**config.mk**
```make
export PLATFORM = asap7
export DESIGN_NAME = pipe_addsub
export DESIGN_NICKNAME = d
export VERILOG_FILES = /design/src/rtl/pipe_addsub.sv
export SDC_FILE = /design/constraint.sdc
export NUM_CORES = 1
export LEC_CHECK = 0
export BUFFER_PORTS_ARGS = -buffer_cell BUFx2_ASAP7_75t_R
export CORE_ASPECT_RATIO = 1.2
export CORE_MARGIN = 2
export CORE_UTILIZATION = 55
export CORNER = BC
export DETAILED_ROUTE_END_ITERATION = 6
export PLACE_DENSITY = 0.79
export SLEW_MARGIN = 20
export SYNTH_ARGS = -nofsm -noshare
export SYNTH_HDL_FRONTEND = slang
export SYNTH_SLANG_ARGS = --single-unit
```
**constraint.sdc**
```tcl
# times in ps, capacitances in fF
create_clock -name clk -period 734 [get_ports clk]
set_input_delay 73.4 -clock clk [delete_from_list [all_inputs] [get_ports clk]]
set_output_delay 73.4 -clock clk [all_outputs]
set_load 10 [all_outputs]
```
**src/rtl/pipe_addsub.sv**
```systemverilog
// Pipelined add/subtract unit: the carry chain is cut into STAGES equal slices, one per cycle,
// with carry/overflow/zero flags, a valid tag, and stall/flush hooks for the hazard unit.
module pipe_addsub #(
    parameter int WIDTH  = 32,  // must be a multiple of STAGES
    parameter int STAGES = 2    // 1..8
) (
    input  logic             clk,
    input  logic             rst,
    input  logic             in_valid,
    input  logic             stall,
    input  logic             flush,
    input  logic [1:0]       op,
    input  logic             cin,
    input  logic [WIDTH-1:0] inp1,
    input  logic [WIDTH-1:0] inp2,
    output logic             out_valid,
    output logic [WIDTH-1:0] out,
    output logic             cout,
    output logic             ovf,
    output logic             zero
);

    localparam int SW   = WIDTH / STAGES;
    localparam int MSB  = WIDTH - 1;
    localparam int LAST = STAGES - 1;

    // One in-flight slot: A and B' travel whole (upper slices still to be added, MSBs for ovf),
    // sum fills in slice by slice, c is the carry into the next slice.
    typedef struct packed {
        logic             vld;
        logic             c;
        logic [WIDTH-1:0] a;
        logic [WIDTH-1:0] b;
        logic [WIDTH-1:0] sum;
    } stage_t;

    function automatic stage_t add_slice(input stage_t s, input int k);
        stage_t     res;
        logic [SW:0] slice;
        res   = s;
        slice = {1'b0, s.a[k*SW +: SW]} + {1'b0, s.b[k*SW +: SW]} + {{SW{1'b0}}, s.c};
        res.sum[k*SW +: SW] = slice[SW-1:0];
        res.c               = slice[SW];
        return res;
    endfunction

    logic [WIDTH-1:0] w_b0;
    logic             w_c0;
    stage_t           w_st  [STAGES];  // input of stage k
    stage_t           w_res [STAGES];  // output of stage k
    stage_t           w_fin;

    // Subtraction is A + ~B + 1; op 11 lets the caller chain a borrow through cin instead.
    assign w_b0 = op[0] ? ~inp2 : inp2;
    assign w_c0 = (op == 2'b01) ? 1'b1 : (op[1] ? cin : 1'b0);

    assign w_st[0] = '{vld: in_valid, c: w_c0, a: inp1, b: w_b0, sum: '0};

    for (genvar k = 0; k < STAGES; k++) begin : g_stage
        assign w_res[k] = add_slice(w_st[k], k);

        // The last slice feeds the output registers directly, so only STAGES-1 slot registers exist.
        if (k < LAST) begin : g_pipe
            stage_t r_st;

            always_ff @(posedge clk) begin
                if (rst) begin
                    r_st <= '0;
                end else if (flush) begin
                    r_st.vld <= 1'b0;
                end else if (!stall) begin
                    // NOTE: payload is captured only for valid slots; a bubble just clears vld,
                    // so the datapath does not toggle on idle cycles.
                    if (w_res[k].vld) begin
                        r_st <= w_res[k];
                    end else begin
                        r_st.vld <= 1'b0;
                    end
                end
            end

            assign w_st[k+1] = r_st;
        end
    end

    assign w_fin = w_res[LAST];

    // Result registers keep the last completed result across bubbles and flushes.
    always_ff @(posedge clk) begin
        if (rst) begin
            out_valid <= 1'b0;
            out       <= '0;
            cout      <= 1'b0;
            ovf       <= 1'b0;
            zero      <= 1'b0;
        end else if (flush) begin
            out_valid <= 1'b0;
        end else if (!stall) begin
            out_valid <= w_fin.vld;
            if (w_fin.vld) begin
                out  <= w_fin.sum;
                cout <= w_fin.c;
                ovf  <= (w_fin.a[MSB] == w_fin.b[MSB]) && (w_fin.sum[MSB] != w_fin.a[MSB]);
                zero <= (w_fin.sum == '0);
            end
        end
    end

endmodule
```
==> results.yml, run 1 <==
synthesis:
  syn_area_um2: 86.34
  ys_warn_count: 1
  netlist_instances: 672
  yosys.area.top_type_share: 0.2904
  yosys_most_used_dff: "DFFHQNx1"
  postSynthAreaPerCell_um2: 0.1285
  yosysTopAreaCell: "DFFHQNx1"
  synth-seq-cells: 86
  async_flop_share: 0
  synth_nets: 748
  ys_types: 42
  synth_area_leaders: "DFFHQNx1 (29%), OA211x2 (13%), NAND2x1 (10%)"
  yosysSeqAreaShare: 0.2904
setup_path:
  critPathKind: "primary input to flip-flop"
  cp.arrival_ps: 470
  crit_path_start_kind: "primary input"
  slowest_delay_ps: 72
  cp_slowest_cell: "BUFx2"
  worstPathRequired_ps: 769
  cp_cell_sequence: "BUFx2 -> INVx3 -> OAI21x1 -> FAx1 -> INVx1 -> FAx1 -> INVx1 -> OA22x2 -> OA211x2 -> OA222x2 -> AO32x1 -> AND3x1 -> AOI22x1 -> OA211x2 -> AOI211x1"
  cp-end-kind: "flip-flop"
  cp_max_fo: 52
routing:
  ant_nets: 0
  drt_iter0_drc: 154
  viasPerCell: 6.886
  drt-m2-wl_um: 600
  vias: 5901
  drc: 0
  routedWlPerCell_um: 1.943
  firstDrtPassIters: 3
  dr_wl_m3_um: 834
  routed_wl_mm: 1.665
  wl_m4_um: 121
cts:
  cts_made_buffers: 9
  cts.clk_slew.worst_paths_ps: 19
  post_cts_resized: 0
  clk-insertion-delay-late_ps: 48
  cts_tree: "done"
  cts_setup_buffers: 0
  ctsRootBufferMaster: "BUFx4"
  cts_hold_buf: 0
  cts.sinks: 86
  clock_path_buffers: 2
  h-tree-depth: 3
finish:
  final_cell_mix: "BUFx2 (108), NAND2x1 (100), OA211x2 (96), DFFHQNx1 (86), INVx1 (75)"
  areaGrowthSynthToFinish_pct: 11.30
  fin_cells: 857
  nNetsFinal: 828
  regArea_um2: 25.08
  multi_input_area_um2: 54.66
  drive_gt1_frac: 0.5337
  final_common_cell: "BUFx2"
  diodes: 0
  num-fill-cells: 829
timing:
  layout_min_cycle_time_ps: 435.4
  fin_worst_skew_ps: 3.025
  hold_viol: 0
  rsz0062_at_grt: "false"
  finalCritPeriodShare: 0.5932
  worstMarginPinSlew_ps: 182.4
  drv_slew: 0
  fin_tns_setup_ps: 0
  worst_slack_ps: 298.6
  max_freq_ghz: 2.297
  slew_headroom: 0.4299
  setup_viol: 0
placed_design:
  dp_cells: 841
  place_ws_ps: 255.3
  hpwlAfterDp_mm: 1.322
  io_buffers: 107
  gp_congestion: 0.5401
worst_hold_path:
  hp-class: "flip-flop to flip-flop"
run_status:
  status: "finished clean"
pwr:
  p_leak_uw: 0.06667
  power_density_mw_per_mm2: 4734
  max-vdd-ir-drop_uv: 1352
floorplan:
  rows: 50
  core_um2: 153.1
  die_h_um: 17.72
  die_x_um: 15.44
  start_util: 0.5640
  dieArea_um2: 273.6
  pin_count: 108
global_route:
  grt_pass1_wl_mm: 2.653
  grt_pass1_vias: 5615
  grt_max_degree: 78
  grt_usage: 0.07226
  grt_overflow_total: 0
run:
  drv_cap: 0
-- final cells by class --
type	instances	area share
Clock buffer	13	0.01760
Clock inverter	3	0.002883
Inverter	77	0.03550
Multi-Input combinational cell	468	0.5688
Sequential cell	86	0.2610
Tap cell	100	0.03034
Timing Repair Buffer	110	0.08390
-- sequential cells by signal, indices dropped and copies added (netlist names) --
signal and flops:
ovf 1, zero 1, g_stage.g_pipe.r_st 50, out 32
out_valid 1, cout 1
-- metrics by stage --
stage | power, uW | instance area, um2 | util | hold WS, ps
2_1_floorplan | 316.3 | 86.34 | - | 38.00
3_3_place_gp | 335.3 | 94.13 | 0.6149 | 40.27
3_5_place_dp | 337.1 | 94.13 | 0.6149 | 40.78
4_1_cts | 455.9 | 96.10 | 0.6277 | 41.15
5_1_grt | 466.5 | 96.10 | 0.6277 | 40.13
6_report | 455.0 | 96.10 | 0.6277 | 41.37
-- cell usage after synthesis (2+ instances only) --
library cell,count
AND2x2,14
AND3x1,7
AND4x1,3
AND5x1,2
AO21x1,15
AO221x1,3
AO22x1,3
AO31x2,2
AOI211x1,2
AOI21x1,9
BUFx2,36
BUFx3,2
BUFx6f,2
DFFHQNx1,86
FAx1,4
INVx1,75
MAJx2,27
NAND2x1,100
NOR2x1,12
OA211x2,96
OA21x2,18
OA22x2,9
OA31x2,2
OAI21x1,3
OR2x2,21
OR3x1,18
OR4x1,2
OR5x1,2
XNOR2x1,4
XNOR2x2,47
XOR2x2,35
-- power breakdown --
group          internal (uW)  switching, uW  total, uW
sequential               185           8.54        194
clock                   61.4           63.4        125
combinational           75.8           60.1        136
total                    323            132        455
-- critical path, delay by kind of cell --
family	cells	cell delay (ps)
AOI/OAI and AO/OA	8	167
buffers and inverters	4	132
adders and majority gates	2	50
and+or+nand+nor	1	26
-- metal layers --
metal / global-route usage / vias up / part of all wire
M3: 0.1513 / 243 / 0.50
M4: 0.01932 / 84 / 0.073
M5: 0.03878 / 0 / 0.065
M2: 0.1416 / 3154 / 0.36
M1: - / 2420 / -
M6: 0 / 0 / 0
M7: 0 / - / 0
-- kinds of logic (layout without fill, tap and decap cells) --
group / count (synthesis) / in the layout / synth area share
AO/OA/AOI/OAI: 167 / 167 / 0.2313
XOR/XNOR: 86 / 86 / 0.1604
adder cells (fa/ha/maj): 31 / 31 / 0.05049
buffers and inverters: 118 / 203 / 0.07666
flip-flops: 86 / 86 / 0.2904
AND/OR/NAND/NOR: 184 / 184 / 0.1906
-- final timing paths --
check	cells past startpoint	to	startpoint	slack (ps)
setup / recovery	15	g_stage[0].g_pipe.r_st[96]	op[0]	299
hold / removal	1	ovf	ovf	41
setup reg to reg	15	zero	g_stage[0].g_pipe.r_st[96]	375
hold reg to reg	1	ovf	ovf	41
Note: power is estimated with default switching activity, not from simulation.
==> run 2, diff against run 1 <==
--- a/config.mk
+++ b/config.mk
@@ -8,10 +8,10 @@
 export BUFFER_PORTS_ARGS = -buffer_cell BUFx2_ASAP7_75t_R
 export CORE_ASPECT_RATIO = 1.2
 export CORE_MARGIN = 2
-export CORE_UTILIZATION = 55
+export CORE_UTILIZATION = 52
 export CORNER = BC
 export DETAILED_ROUTE_END_ITERATION = 6
-export PLACE_DENSITY = 0.79
+export PLACE_DENSITY = 0.78
 export SLEW_MARGIN = 20
 export SYNTH_ARGS = -nofsm -noshare
 export SYNTH_HDL_FRONTEND = slang
==> constraint.sdc (replaced) <==
# times in ps, capacitances in fF
create_clock -name clk -period 350 [get_ports clk]
set_input_delay 35 -clock clk [delete_from_list [all_inputs] [get_ports clk]]
set_output_delay 35 -clock clk [all_outputs]
set_load 10 [all_outputs]
==> run 2 against run 1 <==
  * Via count grew 1.4%
  * Flip-flop and latch count stayed put
  * Register-to-register slack worse by 370 ps
  * Sequential power up 110%
  * Clock-buffer cell count is 2 lower
  * Final area rose by 0.83%
  * Utilization is 2.4 points lower
  * Clock power is 73% higher
  * Sequential share of layout area is 0.22 points lower
  * Final cell count increased by 1.5%
  * Global-route usage shrank 0.11 points
  * Non-clock buffer count rose by 11
  * Critical path type is now flip-flop to flip-flop
  * Critical endpoint is now zero
  * Largest power group unchanged
==> results.yml, run 2 (synthesized netlist as in run 1, its figures left out) <==
routing:
  drt-m2-wl_um: 597
  viasPerCell: 6.880
  dr_wl_m3_um: 833
  drt_iter0_drc: 185
  vias: 5986
  routed_wl_mm: 1.677
  wl_m4_um: 147
  routedWlPerCell_um: 1.928
  drc: 0
  firstDrtPassIters: 4
  ant_nets: 0
floorplan:
  core_um2: 160.6
  die_x_um: 15.76
  pin_count: 108
  dieArea_um2: 285.6
  die_h_um: 18.12
  rows: 51
  start_util: 0.5376
finish:
  largestRegisters: "g_stage.g_pipe.r_st: 50 flops, out: 32 flops"
  multi_input_area_um2: 54.73
  top_register: "g_stage.g_pipe.r_st"
  final_cell_mix: "BUFx2 (107), NAND2x1 (100), OA211x2 (96), DFFHQNx1 (86), INVx1 (74)"
  post-route-util: 0.6033
  nNetsFinal: 839
  regArea_um2: 25.08
  areaGrowthSynthToFinish_pct: 12.23
  largest_reg_flops: 50
  fin_cells: 870
  num-fill-cells: 845
  final_common_cell: "BUFx2"
  drive_gt1_frac: 0.5430
  diodes: 0
setup_path:
  r2r_start: "g_stage[0].g_pipe.r_st[96]"
  r2r_slack_ps: 4
  cp_max_fo: 2
  cp-end-kind: "flip-flop"
  crit_end: "zero"
  critPathKind: "flip-flop to flip-flop"
  worstPathRequired_ps: 390
  crit_start: "g_stage[0].g_pipe.r_st[96]"
  crit_path_start_kind: "flip-flop"
  regToRegEndpoint: "zero"
  rr_worst_depth: 15
  cp.arrival_ps: 386
cts:
  clk-insertion-delay-late_ps: 48
  ctsRootBufferMaster: "BUFx4"
  h-tree-depth: 3
  cts.sinks: 86
  cts_made_buffers: 9
  cts.clk_slew.worst_paths_ps: 20
  cts_tree: "done"
  clock_path_buffers: 2
  cts_hold_buf: 0
timing:
  setup_viol: 0
  fin_worst_skew_ps: 3.056
  finalCritPeriodShare: 0.9873
  drv_slew: 0
  rsz0062_at_grt: "true"
  hold_viol: 0
  slew_headroom: 0.4402
  worstMarginPinSlew_ps: 179.2
  hold-worst-slack_ps: 4.542
  max_freq_ghz: 2.894
  worst_slack_ps: 4.432
  layout_min_cycle_time_ps: 345.6
pwr:
  p_leak_uw: 0.06772
  power_uw: 911.2
  power_density_mw_per_mm2: 9403
  max-vdd-ir-drop_uv: 2426
placed_design:
  io_buffers: 107
  gp_congestion: 0.5657
  place_ws_ps: 0.8447
  dp_cells: 850
  hpwlAfterDp_mm: 1.351
worst_hold_path:
  hp-class: "primary input to flip-flop"
run:
  drv_cap: 0
global_route:
  grt_usage: 0.07115
  grt_overflow_total: 0
  grt_max_degree: 88
  grt_pass1_wl_mm: 2.700
  grt_pass1_vias: 5764
run_status:
  status: "finished clean"
[run 2: cell count changes in the layout (fill, tap and decap cells not counted), moves of 2 or more]
cell	before	now
BUFx4f	0	2
BUFx3	3	12
BUFx6f	0	2
BUFx12	3	0
INVx3	2	5
[run 2: layout make-up]
cell class / count / share of cell area
multi-input combinational: 468 / 0.5649
sequential: 86 / 0.2588
timing repair buffer: 121 / 0.09434
inverter: 77 / 0.03536
tap: 102 / 0.03070
clock buffer: 11 / 0.01189
clock inverter: 5 / 0.004063
[run 2: worst min-delay path by stage]
stage | from | end | depth (start not counted)
2_1_floorplan | g_stage[0].g_pipe.r_st[13] | out[13] | 1
3_3_place_gp | ovf | ovf | 1
3_5_place_dp | ovf | ovf | 1
4_1_cts | inp1[21] | g_stage[0].g_pipe.r_st[85] | 2
5_1_grt | inp1[25] | g_stage[0].g_pipe.r_st[89] | 2
6_report | inp1[25] | g_stage[0].g_pipe.r_st[89] | 2
[run 2: worst max-delay path, stage by stage, from the launching register on]
cell and delay [ps]:
DFFHQNx1 40, INVx1 12, FAx1 18, INVx1 15, FAx1 21, MAJx2 28
MAJx2 22, MAJx2 21, MAJx2 21, OR3x1 22, OR2x2 19, AND2x4 15
OA21x2 19, XNOR2x2 19, OR5x1 33, NAND2x1 10
[run 2: repair_timing]
item / in CTS / in global routing
endpoints found under the hold margin: 0 / 0
endpoints found under the setup margin: 0 / 1
setup buffers: 0 / 4
gates resized for setup: 0 / 2
[run 2: per-layer routing]
layer / share of wire / vias to the layer above / track usage
M7: 0 / - / 0
M6: 0 / 0 / 0
M5: 0.058 / 0 / 0.03198
M4: 0.088 / 76 / 0.02154
M3: 0.50 / 290 / 0.1480
M2: 0.36 / 3179 / 0.1441
M1: - / 2441 / -
[run 2: where the power goes]
| group | internal (uW) | switching (uW) | total (uW) |
|---|---|---|---|
| Clock | 83.6 | 133 | 216 |
| Sequential | 389 | 17.9 | 407 |
| Combinational | 161 | 127 | 288 |
[run 2: through the flow]
| stage | TNS, ps | area [um2] |
|---|---|---|
| 6_report | 0 | 96.90 |
| 5_1_grt | -5.821 | 96.90 |
| 4_1_cts | 0 | 96.48 |
| 3_5_place_dp | 0 | 94.93 |
| 3_3_place_gp | 0 | 94.93 |
| 2_1_floorplan | -33.94 | 87.07 |
==> run 3, diff against run 2 <==
--- a/config.mk
+++ b/config.mk
@@ -11,8 +11,9 @@
 export CORE_UTILIZATION = 52
 export CORNER = BC
 export DETAILED_ROUTE_END_ITERATION = 6
+export GPL_TIMING_DRIVEN = 0
 export PLACE_DENSITY = 0.78
-export SLEW_MARGIN = 20
+export SLEW_MARGIN = 0
 export SYNTH_ARGS = -nofsm -noshare
 export SYNTH_HDL_FRONTEND = slang
 export SYNTH_SLANG_ARGS = --single-unit
==> run 3 against run 2 <==
  * Final cell count up 3.9%
  * Worst setup slack got worse by 4.0 ps
  * Clock skew hardly changed
  * Sequential power hardly changed
  * Global-route usage is 0.41 points higher
  * Clock-buffer cell count up 2
  * Sequential share of layout area shrank 0.88 points
  * Flip-flop and latch count did not move
  * Via count grew 3.6%
  * Final area increased by 3.5%
  * Largest cell class unchanged
  * Non-clock buffer count is 34 higher
==> results.yml, run 3 (synthesized netlist as in run 1, its figures left out) <==
run:
  drv_cap: 0
finish:
  final_common_cell: "BUFx2"
  nNetsFinal: 873
  postLayoutCellArea_um2: 100.3
  largest_reg_flops: 50
  top_register: "g_stage.g_pipe.r_st"
  final_cell_mix: "BUFx2 (133), NAND2x1 (100), OA211x2 (96), DFFHQNx1 (86), INVx1 (73)"
  areaGrowthSynthToFinish_pct: 16.18
  largestRegisters: "g_stage.g_pipe.r_st: 50 flops, out: 32 flops"
  drive_gt1_frac: 0.5623
  post-route-util: 0.6245
  diodes: 0
worst_hold_path:
  hp-class: "primary input to flip-flop"
global_route:
  grt_pass1_wl_mm: 2.824
  grt_max_degree: 17
  grt_use_m3: 0.1640
  m2_usage: 0.1475
  grt_pass1_vias: 5875
  top_usage_layer: "M3"
  gr-usage-m4: 0.02335
  grt_usage: 0.07528
  grt_overflow_total: 0
timing:
  hold_viol: 0
  layout_min_cycle_time_ps: 349.6
  slew_headroom: 0.8347
  rsz0062_at_grt: "true"
  fin_worst_skew_ps: 3.007
  finalCritPeriodShare: 0.9987
  hold-worst-slack_ps: 5.018
  drv_slew: 0
  setup_viol: 0
  worstMarginPinSlew_ps: 52.91
  max_freq_ghz: 2.861
cts:
  clock_path_buffers: 2
  cts_hold_buf: 0
  h-tree-depth: 3
  cts_tree: "done"
  clk-insertion-delay-late_ps: 49
  ctsRootBufferMaster: "BUFx4"
  cts_made_buffers: 9
  cts.clk_slew.worst_paths_ps: 20
  cts.sinks: 86
placed_design:
  placedInstanceArea_um2: 97.34
  hpwlAfterDp_mm: 1.490
  gp_congestion: 0.5639
  io_buffers: 100
routing:
  viasPerCell: 6.857
  drt-m2-wl_um: 627
  firstDrtPassIters: 4
  drt_iter0_drc: 141
  dr_wl_m3_um: 923
  vias: 6199
  wl_m4_um: 157
  routed_wl_mm: 1.801
  ant_nets: 0
  drc: 0
  routedWlPerCell_um: 1.992
floorplan:
  rows: 51
  dieArea_um2: 285.6
  start_util: 0.5376
  die_h_um: 18.12
  pin_count: 108
  core_um2: 160.6
  die_x_um: 15.76
setup_path:
  slowest_delay_ps: 40
  path_delay_family: "adder cells"
  worstPathRequired_ps: 390
  cp_max_fo: 2
  cp.arrival_ps: 389
  cp_cell_sequence: "INVx2 -> FAx1 -> INVx1 -> FAx1 -> MAJx2 -> MAJx2 -> MAJx2 -> MAJx2 -> OR3x1 -> OR2x2 -> AND2x4 -> XNOR2x1 -> OR5x1 -> OR5x1 -> NAND2x1"
  crit_path_start_kind: "flip-flop"
  critPathKind: "flip-flop to flip-flop"
  cp_slowest_cell: "DFFHQNx1"
  r2r_slack_ps: 0.4
  crit_path_frequent_cell: "MAJx2"
  path_buf_inv: 2
  cp-end-kind: "flip-flop"
run_status:
  status: "finished clean"
pwr:
  p_leak_uw: 0.07128
  power_density_mw_per_mm2: 9647
  power_uw: 967.7
  max-vdd-ir-drop_uv: 2822
==> run 3: changes by cell type in the layout (fill, tap and decap cells not counted), moves of 2 or more <==
cell,change
BUFx12,+3
BUFx12f,+2
BUFx2,+26
BUFx3,+6
INVx3,-3
==> run 3: repair_timing <==
action | CTS | global route
endpoints found under the hold margin | 0 | 0
pin swaps | 9 | 12
endpoints found under the setup margin | 5 | 3
setup buffers | 6 | 10
gates resized for setup | 3 | 2
gates cloned | 0 | 0
==> run 3: worst register-to-register path, stage by stage (launching register included) <==
cell,delay [ps]
DFFHQNx1,40
INVx2,11
FAx1,20
INVx1,15
FAx1,21
MAJx2,26
MAJx2,22
MAJx2,22
MAJx2,22
OR3x1,23
OR2x2,19
AND2x4,14
XNOR2x1,15
OR5x1,27
OR5x1,32
NAND2x1,11
==> run 3: final timing paths <==
| kind | startpoint | end | cells after the start |
|---|---|---|---|
| hold / removal | inp1[24] | g_stage[0].g_pipe.r_st[88] | 2 |
| hold reg to reg | ovf | ovf | 1 |
| setup reg to reg | g_stage[0].g_pipe.r_st[48] | zero | 15 |
| setup / recovery | g_stage[0].g_pipe.r_st[48] | zero | 15 |
==> run 3: report_power, final <==
| group | switching [uW] | internal (uW) | total (uW) |
|---|---|---|---|
| clock network | 133 | 129 | 262 |
| registers | 17.5 | 389 | 407 |
| logic | 131 | 168 | 299 |
==> run 3: routing by layer <==
layer,share of wire,vias to the layer above
M1,-,2509
M2,0.35,3344
M3,0.51,276
M4,0.087,70
M5,0.051,0
M6,0,0
M7,0,-
==> run 3: cell type report <==
cell class / instances / area [um2]
inverter: 77 / 3.441
clock buffer: 13 / 1.691
multi-input combinational: 468 / 54.72
buffer: 39 / 3.397
clock inverter: 3 / 0.2770
tap: 102 / 2.974
timing repair buffer: 116 / 8.733
sequential: 86 / 25.08
fill: 884 / 60.30
==> run 3: through the flow <==
step / TNS [ps] / instances / setup WS [ps]
5_1_grt: -7.420 / 904 / -5.519
6_report: 0 / 904 / 0.4474
4_1_cts: 0 / 895 / 0.1726
3_3_place_gp: -432.0 / 874 / -60.35
3_5_place_dp: -476.9 / 874 / -65.04
2_1_floorplan: -33.94 / 672 / -8.886
